<file path="src/rtl/serial_adder.sv">
// Digit-serial adder: adds two WIDTH-bit operands plus carry-in, DIGIT bits per
// clock, with a start/done handshake, registered carry-out and signed overflow.
module serial_adder #(
  parameter int WIDTH = 32,
  parameter int DIGIT = 4
) (
  input  logic             clk,
  input  logic             reset,
  input  logic             start,
  input  logic [WIDTH-1:0] A,
  input  logic [WIDTH-1:0] B,
  input  logic             Cin,
  output logic [WIDTH-1:0] S,
  output logic             Cout,
  output logic             ovf,
  output logic             busy,
  output logic             done
);

  // state | meaning
  // IDLE  | waiting for start; operands captured when start is seen
  // ADD   | one digit added per cycle, N cycles in total
  // DONE  | results valid, done pulses for this single cycle

  localparam int N  = WIDTH / DIGIT;
  localparam int CW = $clog2(N) + 1;

  typedef enum logic [1:0] {IDLE, ADD, DONE} state_t;

  state_t           state;
  logic [WIDTH-1:0] a_sh;
  logic [WIDTH-1:0] b_sh;
  logic [WIDTH-1:0] sum_sh;
  logic             carry;
  logic [CW-1:0]    count;

  logic [DIGIT:0]   dsum;
  logic [DIGIT-1:0] d;
  logic             c;
  logic [WIDTH-1:0] sum_next;
  logic             last;
  logic             ovf_next;

  assign dsum = {1'b0, a_sh[DIGIT-1:0]} + {1'b0, b_sh[DIGIT-1:0]} + {{DIGIT{1'b0}}, carry};
  assign d    = dsum[DIGIT-1:0];
  assign c    = dsum[DIGIT];

  // New digit enters at the top; after N steps the first digit sits at bit 0.
  assign sum_next = (sum_sh >> DIGIT) | (WIDTH'(d) << (WIDTH - DIGIT));
  assign last     = (count == CW'(N - 1));
  assign ovf_next = (a_sh[DIGIT-1] == b_sh[DIGIT-1]) && (d[DIGIT-1] != a_sh[DIGIT-1]);

  always_ff @(posedge clk or posedge reset) begin
    if (reset) begin
      state  <= IDLE;
      a_sh   <= '0;
      b_sh   <= '0;
      sum_sh <= '0;
      carry  <= 1'b0;
      count  <= '0;
      S      <= '0;
      Cout   <= 1'b0;
      ovf    <= 1'b0;
      busy   <= 1'b0;
      done   <= 1'b0;
    end else begin
      case (state)
        IDLE: begin
          done <= 1'b0;
          if (start) begin
            a_sh   <= A;
            b_sh   <= B;
            carry  <= Cin;
            count  <= '0;
            sum_sh <= '0;
            busy   <= 1'b1;
            state  <= ADD;
          end
        end
        ADD: begin
          a_sh   <= a_sh >> DIGIT;
          b_sh   <= b_sh >> DIGIT;
          sum_sh <= sum_next;
          carry  <= c;
          count  <= count + 1'b1;
          if (last) begin
            S     <= sum_next;
            Cout  <= c;
            ovf   <= ovf_next;
            busy  <= 1'b0;
            done  <= 1'b1;
            state <= DONE;
          end
        end
        DONE: begin
          done  <= 1'b0;
          state <= IDLE;
        end
        default: begin
          busy  <= 1'b0;
          done  <= 1'b0;
          state <= IDLE;
        end
      endcase
    end
  end

endmodule

</file>
<file path="config.mk">
export PLATFORM = ihp-sg13g2
export DESIGN_NAME = serial_adder
export DESIGN_NICKNAME = d
export VERILOG_FILES = /design/src/rtl/serial_adder.sv
export SDC_FILE = /design/constraint.sdc
export NUM_CORES = 1
export LEC_CHECK = 0
export BUFFER_PORTS_ARGS = -buffer_cell sg13g2_buf_2
export CORE_ASPECT_RATIO = 1.2
export CORE_MARGIN = 20
export CORE_UTILIZATION = 60
export DETAILED_ROUTE_END_ITERATION = 10
export PLACE_DENSITY = 0.87
export SLEW_MARGIN = 10
export SYNTH_ARGS = -nofsm -noshare
export SYNTH_HDL_FRONTEND = slang
export SYNTH_SLANG_ARGS = --single-unit
</file>
<file path="constraint.sdc">
create_clock -name clk -period 5.35 [get_ports clk]
set_input_delay 0.535 -clock clk [delete_from_list [all_inputs] [get_ports clk]]
set_output_delay 0.535 -clock clk [all_outputs]
set_load 0.02 [all_outputs]
</file>
Yosys cells after proc, flatten, opt, wreduce, memory -nomap -nowiden
Index checks and enable logic that the tools add are counted.

$add $sub $neg: 3. Multiply operators: 0. Divide/modulo/power cells: 0. $lt $le $gt $ge: 0. Equal/unequal tests: 7. Shifts and indexed selects: 0. Muxes and demuxes: 18. Bitwise logic cells: 2. Reduce and logical (&&, ||, !) cells: 7.

Operators with widths (count): $pmux W32 S2 (3); $mux W32 (3); $or A28 B32 Y32 (1); $pmux W4 S2 (1); $reduce_and A2 Y1 (3); $add A4 B4 Y5 (1); $add A5 B1 Y5 (1); $mux W1 (5); $add A4 B1 Y4 const B (1); $eq A4 B3 Y1 const B (1); $mux W2 (2); $mux W4 (1); $ne A2 B2 Y1 const B (2); $pmux W2 S2 (1); $pmux W1 S3 (1); $reduce_and A3 Y1 (1); $eq A2 B1 Y1 const B (1); $eq A2 B2 Y1 const B (1); $logic_not A2 Y1 (1); $pmux W1 S2 (1); $reduce_bool A2 Y1 (1); $eq A1 B1 Y1 (1); $logic_and A1 B1 Y1 (1); $ne A1 B1 Y1 (1); $not A1 Y1 (1).

Bits in registers: 139. Bits in latches: 0. RAM bits: 0. ROM bits: 0. Input bits: 68. Output and inout port bits: 36. Logic and storage cells: 48. Memories: 0.

Longest topological paths before layout
Gate-level depths: netlist of the first run.

Depth after elaboration: 4. Depth in mapped cells: 9.

Worst setup path after synthesis of the first run
No wires, ideal clock.

Path type: input port to flip-flop. Start point: input port start. End point: register b_sh[3]. Library setup time: 0.127 ns. Arrival: 1.033 ns. Setup slack: 4.190 ns. Stages on the path: 6. Path through: o21ai_1 -> buf_2 -> buf_2 -> buf_2 -> nand2_1 -> o21ai_1.

Longest elaborated chain between the ends: 2.

RTL lines: start, declared (RTL line 9) `input logic start,`; $ne A2 B2 Y1 (no source line); $reduce_and A2 Y1 (no source line); end signal, assigned (RTL line 82) `b_sh <= b_sh >> DIGIT;`; end, declared (RTL line 32) `logic [WIDTH-1:0] b_sh;`.

No other way between the ends. A chain may end at the register's enable or synchronous reset.

Worst setup path after layout of the first run
Start point: register state[0]. End point: register a_sh[23].

Longest elaborated chain between the ends: 3. Elaborated cells between the ends (all ways): 6. Classes of those cells: eq/ne: 2; mux: 1; reduce/logical: 3.

RTL lines: start, declared (RTL line 30) `state_t state;`; start signal, assigned (RTL line 55) `state <= IDLE;`; start signal, assigned (RTL line 77) `state <= ADD;`; start signal, assigned (RTL line 92) `state <= DONE;`; $eq A2 B1 Y1 / $logic_not A2 Y1 (equally long branches) (RTL line 67) `case (state)`; $reduce_bool A2 Y1 (no source line) / $ne A2 B2 Y1 (equally long branches); $reduce_and A2 Y1 (no source line); end signal, assigned (RTL line 81) `a_sh <= a_sh >> DIGIT;`; end, declared (RTL line 31) `logic [WIDTH-1:0] a_sh;`.

Parallel ways exist; a longest one is shown, timed or not.

==> flow_summary.yaml, run 1 <==
global_route:
  grt_max_degree: 17
  grt_pass1_vias: 4921
  track_usage: 0.09776
  gr-total-overflow: 0
  grt_pass1_wl_um: 34380
  antenna_found_initial: 0
placement:
  dpl_worst_slack_ps: 3296
  gp_congestion: 0.5594
  dp.cells: 720
  placement.io_buffers: 103
  hpwlAfterDp_um: 15440
timing:
  period_needed_ps: 1807
  finalSetupViolCount: 0
  final_hold_viol_count: 0
  rsz0062_at_grt: "no"
  slew_headroom: 0.8643
  fanout_violations: 1
  max_slew.worst_pin.slew_ps: 340.2
  finalMaxSlewViolations: 0
  max_freq_mhz: 553.3
  period_share: 0.3378
  setup_tns_ps: 0
  setup_slack_ps: 3543
  worst_clock_skew_ps: 6.384
cts:
  numCtsBuffers: 49
  insertion_delay_ps: 360
  root_buffer: "buf_8"
  postCtsSetupBuffers: 0
  clock-sinks: 135
  cts_resized: 0
  path_clk_slew_ps: 30
  cts_tree: "built"
  htreeDepth: 5
  cts_hold_buf: 0
  clk_path_buf_depth: 3
routing:
  drcViolationCount: 0
  drt_wl_total_um: 22120
  final_antenna_net_count: 0
  vias_per_cell: 6.299
  wire_per_inst_um: 28.50
  vias: 4888
  dr.pass1.iters: 4
  drt_iter0_drc: 339
critical_path:
  cp.required_ps: 5570
  arrival_ps: 2030
  cp_max_fo: 8
  worstSetupEndpointType: "flop"
  regToRegStartpoint: "state[0]"
  reg2reg_slack_ps: 3540
  r2r_end: "a_sh[23]"
  r2r_cells: 9
  cp-start-kind: "flop"
  worstSetupPathType: "reg -> reg"
synthesis:
  yosysTopAreaCellShare: 0.6068
  yosysUniqueCellTypes: 27
  syn_nets: 654
  ys_top_cells_by_area: "dfrbpq_1 (61%), o21ai_1 (5.4%), a21oi_1 (5.2%)"
  synthCells: 586
  synth_warnings: 1
  synth_seq_area_share: 0.6068
  synth-seq-cells: 135
  avgSynthCellArea_um2: 18.60
  synth_top_area_cell: "dfrbpq_1"
  synthesis.area_um2: 10900
floorplanning:
  dieWidth_um: 163.0
  die_area_um2: 30600
  start_util: 0.6176
  core_area_um2: 17650
  die_h_um: 187.7
  well_tap_count: 0
  num_io_pins: 104
  row_count: 38
power:
  sequentialPowerShare: 0.493
  p_sw_frac: 0.2525
  power.density_nw_per_um2: 322.3
  power_frac_clock: 0.288
  internal-power_mw: 3.245
  p_leak_nw: 381.3
  peakVddDrop_v: 0.003876
  power.switching_mw: 1.096
  fin_total_pwr_mw: 4.342
  combPwrFrac: 0.220
hold_path:
  hp-class: "reg -> reg"
  hp-start: "b_sh[19]"
  min_to: "b_sh[19]"
  hold_depth: 2
cells_and_area:
  layout-drive-gt1-share: 0.2023
  syn_to_final_growth_pct: 23.60
  layout_common_cells: "dfrbpq_1 (135), buf_2 (103), buf_1 (75)"
  fin_util: 0.7634
  final_cell_count_no_fill: 776
  layout_commonest_cell: "dfrbpq_1"
  nets: 839
  diodes: 0
outcome:
  status: "finished with violations"
  violations: "fanout limit"
job:
  maxCapViolCount: 0
## cell type report
type	instances	area (um2)
Clock buffer	49	1504
Clock inverter	7	38.10
Fill cell	665	4177
Inverter	40	232.2
Multi-Input combinational cell	367	3607
Sequential cell	135	6613
Timing Repair Buffer	178	1479
## per-stage QoR
step           cell area [um2]  hold slack (ps)
2_1_floorplan            10900            263.3
3_3_place_gp             11930            271.7
3_5_place_dp             11930            276.4
4_1_cts                  13470            285.2
5_1_grt                  13470            298.5
6_report                 13470            285.4
## power by group through the flow
stage                     combinational [mW]  sequential [mW]  clock [mW]
after global placement                 0.870             2.12           0
after global routing                    1.05             2.17        1.30
after detailed placement               0.919             2.14           0
final                                  0.954             2.14        1.25
after CTS                              0.952             2.14        1.25
after floorplan                        0.643             2.14           0
## cell families after synthesis
family / after synthesis / synth area share
compound gates: 168 / 0.1474
mux: 30 / 0.05011
simple gates: 159 / 0.1200
xor+xnor: 10 / 0.01332
buf+inv: 84 / 0.06242
flops: 135 / 0.6068
## how the worst max path moves through the flow
stage                     startpoint       end  slack, ps  cells after the start
after floorplan                reset      Cout       2300                      1
after global placement         start  a_sh[31]       3430                     10
after global routing        state[0]  a_sh[27]       3410                      9
after detailed placement       start  a_sh[22]       3300                     10
after CTS                   state[0]  a_sh[23]       3610                      9
final                       state[0]  a_sh[23]       3540                      9
## synthesized netlist by cell type
cell,number
nor3_1,2
buf_4,1
nand3_1,6
nand2_1,72
buf_1,16
buf_2,22
a21oi_1,62
nand3b_1,1
a21o_1,5
nand2b_1,4
nor2_2,1
and2_1,58
buf_8,5
inv_1,38
nor2_1,9
dfrbpq_1,135
nand4_1,3
mux2_1,29
mux2_2,1
nand2_2,1
a22oi_1,36
or2_1,2
xnor2_1,6
inv_2,1
o21ai_1,65
inv_8,1
xor2_1,4
## state kept, by name, indices dropped and copies added (netlist names)
signal / cells
count: 4
b_sh: 32
ovf: 1
busy: 1
state: 2
done: 1
S: 32
Cout: 1
carry: 1
sum_sh: 28
a_sh: 32
## worst max-delay path: stages (launching register included)
cell and delay (ps):
dfrbpq_1 250, o21ai_1 220, buf_1 210, buf_1 190
buf_1 160, buf_1 160, buf_1 170, buf_1 180
nand2_1 90, o21ai_1 50
## layer usage
metal | track usage | wire length (um) | share of wire | vias to the layer above
Metal5 | 0 | 0 | 0 | -
Metal3 | 0.1341 | 8591 | 0.39 | 141
Metal2 | 0.2677 | 12550 | 0.57 | 2277
Metal1 | - | - | - | 2470
Metal4 | 0.003923 | 981 | 0.044 | 0
Note: power is estimated with default switching activity, not from simulation.
==> run 2, diff against run 1 <==
CORE_UTILIZATION = 51   (was 60)
PLACE_DENSITY = 0.78   (was 0.87)
clock period = 1.5 ns   (was 5.35 ns; I/O delays follow)
==> run 2 against run 1 <==
Effect of this change:
- largest power group unchanged
- count of clock-buffer cells in the layout did not move
- critical endpoint is now Cout
- sequential cell count did not move
- highest routed layer unchanged
- setup slack got worse by 3400 ps
- the run still ends with fanout limit unresolved
- critical path depth fell by 2
- sequential power rose to 3.6 times the previous value
==> flow_summary.yaml, run 2 (synthesized netlist as in run 1, its figures left out) <==
critical_path:
  crit_buf_inv: 3
  crit_chain: "inv_2 -> nor2_1 -> nand2_2 -> inv_8 -> buf_1 -> mux2_2 -> or2_1"
  crit_slowest_cell: "dfrbpq_1"
  cp-start-kind: "flop"
  worstSetupPathType: "reg -> reg"
  cp_max_fo: 8
  slowest_delay_ps: 260
  arrival_ps: 1620
  cp.required_ps: 1750
  cp_top_family: "simple AND/OR/NAND/NOR gates"
  worstSetupEndpointType: "flop"
routing:
  wl_metal3_um: 8738
  vias: 4813
  wl_metal2_um: 11550
  routed.top_layer: "Metal4"
  drcViolationCount: 0
  vias_per_cell: 6.054
  drt_iter0_drc: 184
  dr.pass1.iters: 4
  wl_metal4_um: 331
  final_antenna_net_count: 0
  drt_wl_total_um: 20620
  wire_per_inst_um: 25.94
cells_and_area:
  diodes: 0
  design_area_um2: 13740
  nets: 858
  layout_common_cells: "dfrbpq_1 (135), buf_2 (110), buf_1 (76)"
  layout_commonest_cell: "dfrbpq_1"
  final_cell_count_no_fill: 795
  reg_top3: "S x32, a_sh x32, b_sh x32"
  fill_cells: 953
  layout-drive-gt1-share: 0.2113
  syn_to_final_growth_pct: 26.07
  fin_util: 0.6669
timing:
  fanout_violations: 1
  max_slew.worst_pin.slew_ps: 370.9
  final_hold_viol_count: 0
  setup_tns_ps: 0
  finalMaxSlewViolations: 0
  max_freq_mhz: 729.9
  period_share: 0.9133
  period_needed_ps: 1370
  worst_clock_skew_ps: 7.310
  slew_headroom: 0.8521
  finalSetupViolCount: 0
  rsz0062_at_grt: "no"
cts:
  path_clk_slew_ps: 30
  insertion_delay_ps: 360
  postCtsSetupBuffers: 0
  numCtsBuffers: 49
  clk_path_buf_depth: 3
  clock-sinks: 135
  htreeDepth: 5
  root_buffer: "buf_8"
  cts_tree: "built"
floorplanning:
  start_util: 0.5290
  dieWidth_um: 173.5
  die_area_um2: 34720
  num_io_pins: 104
  core_area_um2: 20610
  well_tap_count: 0
  row_count: 41
  die_h_um: 200.2
global_route:
  grt_pass1_vias: 4924
  gr-total-overflow: 0
  grt_max_degree: 17
  track_usage: 0.08108
  antenna_found_initial: 0
  grt_pass1_wl_um: 32540
power:
  p_leak_nw: 540.2
  power.density_nw_per_um2: 1126
  peakVddDrop_v: 0.01424
placement:
  placement.io_buffers: 103
  gp_congestion: 0.5455
  hpwlAfterDp_um: 15560
  dp.cells: 731
  place_area_um2: 12070
hold_path:
  hp-class: "in -> async"
job:
  maxCapViolCount: 0
outcome:
  status: "finished with violations"
  violations: "fanout limit"
[run 2: timing repair]
item,CTS,global route
endpoints found under the hold margin,8,0
resized for setup,0,1
hold buffers,8,0
endpoints found under the setup margin,0,1
[run 2: path summary, 6_finish.rpt]
| path | end | depth (start not counted) | from | slack [ps] |
|---|---|---|---|---|
| setup / recovery | Cout | 7 | state[0] | 130 |
| hold / removal | sum_sh[5] | 2 | reset | 40 |
| setup reg to reg | Cout | 7 | state[0] | 130 |
| hold reg to reg | b_sh[19] | 2 | b_sh[19] | 280 |
| max in group asynchronous | S[17] | 4 | reset | 960 |
| min in group clk | a_sh[27] | 4 | A[27] | 40 |
[run 2: layout make-up]
| cell class | instances | area, um2 | share of cell area |
|---|---|---|---|
| Sequential cell | 135 | 6613 | 0.4813 |
| Multi-Input combinational cell | 367 | 3607 | 0.2625 |
| Timing Repair Buffer | 197 | 1742 | 0.1267 |
| Clock buffer | 49 | 1504 | 0.1095 |
| Inverter | 40 | 237.7 | 0.01730 |
| Clock inverter | 7 | 38.10 | 0.002773 |
[run 2: metal layers]
layer | vias up | track usage
Metal1 | 2504 | -
Metal2 | 2236 | 0.2169
Metal3 | 73 | 0.1203
Metal4 | 0 | 0
Metal5 | - | 0
[run 2: where the power goes]
part	total, mW	internal, mW	switching, mW
sequential	7.61	6.98	0.630
clock	4.47	3.17	1.30
combinational	3.39	1.50	1.89
[run 2: metrics by stage]
stage / hold WS (ps) / setup slack (ps) / power [mW]
final: 35.03 / 130.0 / 15.47
after global routing: 9.121 / 34.44 / 16.17
after CTS: 18.09 / 140.9 / 15.51
after detailed placement: 276.7 / 132.2 / 11.00
after global placement: 272.6 / 225.9 / 10.81
after floorplan: 260.8 / 474.8 / 9.901
[run 2: worst register-to-register path: stages, from the launching register on]
cell and delay [ps]:
dfrbpq_1 260, inv_2 60, nor2_1 180, nand2_2 220, inv_8 60, buf_1 170, mux2_2 210, or2_1 100
==> run 3, diff against run 2 <==
PLACE_DENSITY = 0.85   (was 0.78)
==> run 3 against run 2 <==
Effect of this change:
- the flow still finishes with violations (fanout limit)
- global-route usage rose by 0.33 points
- maximum frequency fell by 5.0%
- sequential share of layout area barely moved
- critical path depth did not move
- register-to-register slack got worse by 70 ps
- count of clock-buffer cells in the layout did not move
- largest cell class unchanged
- largest power group unchanged
==> flow_summary.yaml, run 3 (synthesized netlist as in run 1, its figures left out) <==
cells_and_area:
  fin_util: 0.6667
  layout_common_cells: "dfrbpq_1 (135), buf_2 (111), buf_1 (82)"
  layout_commonest_cell: "dfrbpq_1"
  nets: 862
  layout-drive-gt1-share: 0.2090
  design_area_um2: 13740
  diodes: 0
  reg_top3: "S x32, a_sh x32, b_sh x32"
  syn_to_final_growth_pct: 26.03
outcome:
  violations: "fanout limit"
  status: "finished with violations"
critical_path:
  cp.required_ps: 1720
  crit_slowest_cell: "dfrbpq_1"
  arrival_ps: 1660
  cp-start-kind: "flop"
  crit_chain: "inv_2 -> nor2_1 -> buf_1 -> buf_1 -> buf_1 -> a21oi_1 -> o21ai_1"
  cp_max_fo: 8
  cp_common_cell: "buf_1"
  slowest_delay_ps: 270
  worstSetupEndpointType: "flop"
  worstSetupPathType: "reg -> reg"
timing:
  setup_tns_ps: 0
  worst_clock_skew_ps: 7.361
  setup_slack_ps: 57.54
  fanout_violations: 1
  finalSetupViolCount: 0
  max_slew.worst_pin.slew_ps: 334.4
  finalMaxSlewViolations: 0
  final_hold_viol_count: 0
  period_share: 0.9616
  max_freq_mhz: 693.3
  slew_headroom: 0.8666
  rsz0062_at_grt: "no"
  period_needed_ps: 1442
  hold_ws_ps: 24.50
routing:
  wl_metal4_um: 526
  wl_metal3_um: 8615
  drcViolationCount: 0
  final_antenna_net_count: 0
  vias: 4825
  drt_wl_total_um: 21390
  wire_per_inst_um: 26.77
  drt_iter0_drc: 316
  vias_per_cell: 6.039
  wl_metal2_um: 12210
  dr.pass1.iters: 4
global_route:
  track_usage: 0.08439
  antenna_found_initial: 0
  grt_max_degree: 17
  grt_pass1_wl_um: 33540
  gr-total-overflow: 0
  grt_pass1_vias: 4962
cts:
  clk_path_buf_depth: 3
  root_buffer: "buf_8"
  numCtsBuffers: 49
  path_clk_slew_ps: 30
  insertion_delay_ps: 360
  postCtsSetupBuffers: 0
  clock-sinks: 135
  htreeDepth: 5
  cts_tree: "built"
floorplanning:
  well_tap_count: 0
  dieWidth_um: 173.5
  start_util: 0.5290
  num_io_pins: 104
  die_area_um2: 34720
  row_count: 41
  die_h_um: 200.2
  core_area_um2: 20610
placement:
  gp_congestion: 0.5502
  hpwlAfterDp_um: 15800
  dpl_worst_slack_ps: 138.5
  place_area_um2: 12060
  placement.io_buffers: 103
power:
  sequentialPowerShare: 0.489
  internal-power_mw: 11.65
  p_sw_frac: 0.2513
  combPwrFrac: 0.223
  p_leak_nw: 547.8
  power_frac_clock: 0.288
  peakVddDrop_v: 0.01444
  power.switching_mw: 3.910
  power.density_nw_per_um2: 1132
job:
  maxCapViolCount: 0
hold_path:
  hp-class: "in -> async"
-- run 3: cell count changes in the layout (fill, tap and decap cells not counted), sizes merged --
cell / change
buf: +4
-- run 3: worst paths after layout --
check,startpoint,endpoint,slack [ps],cells past startpoint
setup / recovery,state[0],a_sh[10],60,7
hold / removal,reset,b_sh[3],20,2
setup reg to reg,state[0],a_sh[10],60,7
hold reg to reg,b_sh[19],b_sh[19],280,2
max in group asynchronous,reset,a_sh[19],1010,4
min in group clk,B[20],b_sh[20],40,4
-- run 3: final cells by class --
type	instances	area (um2)
Fill cell	912	6868
Sequential cell	135	6613
Multi-Input combinational cell	367	3612
Timing Repair Buffer	201	1733
Clock buffer	49	1504
Inverter	40	237.7
Clock inverter	7	38.10
-- run 3: stage by stage --
stage / total power [mW] / cells
5_1_grt: 16.23 / 799
3_3_place_gp: 10.78 / 733
4_1_cts: 15.58 / 799
3_5_place_dp: 11.02 / 735
2_1_floorplan: 9.901 / 586
6_report: 15.56 / 799
-- run 3: timing repair --
action / in CTS / in global routing
endpoints found under the setup margin: 0 / 1
hold endpoints to repair: 8 / 0
gates resized for setup: 0 / 1
hold buffers: 8 / 0
-- run 3: critical path: cells and delay by family (launching register included) --
kind / cells / cell delay, ps
AO/OA/AOI/OAI: 2 / 230
buffers and inverters: 4 / 680
flip-flops: 1 / 270
AND/OR/NAND/NOR: 1 / 100
-- run 3: layer usage --
layer,global-route usage,vias up,part of all wire
Metal5,0,-,0.0019
Metal4,0,7,0.025
Metal3,0.1179,98,0.40
Metal2,0.2355,2209,0.57
Metal1,-,2511,-
-- run 3: power by group through the flow --
stage                     logic (mW)  clock network (mW)  registers (mW)
after floorplan                 2.29                   0            7.61
after global placement          3.19                   0            7.58
after detailed placement        3.39                   0            7.63
after CTS                       3.46                4.50            7.62
after global routing            3.82                4.68            7.73
final                           3.47                4.47            7.61
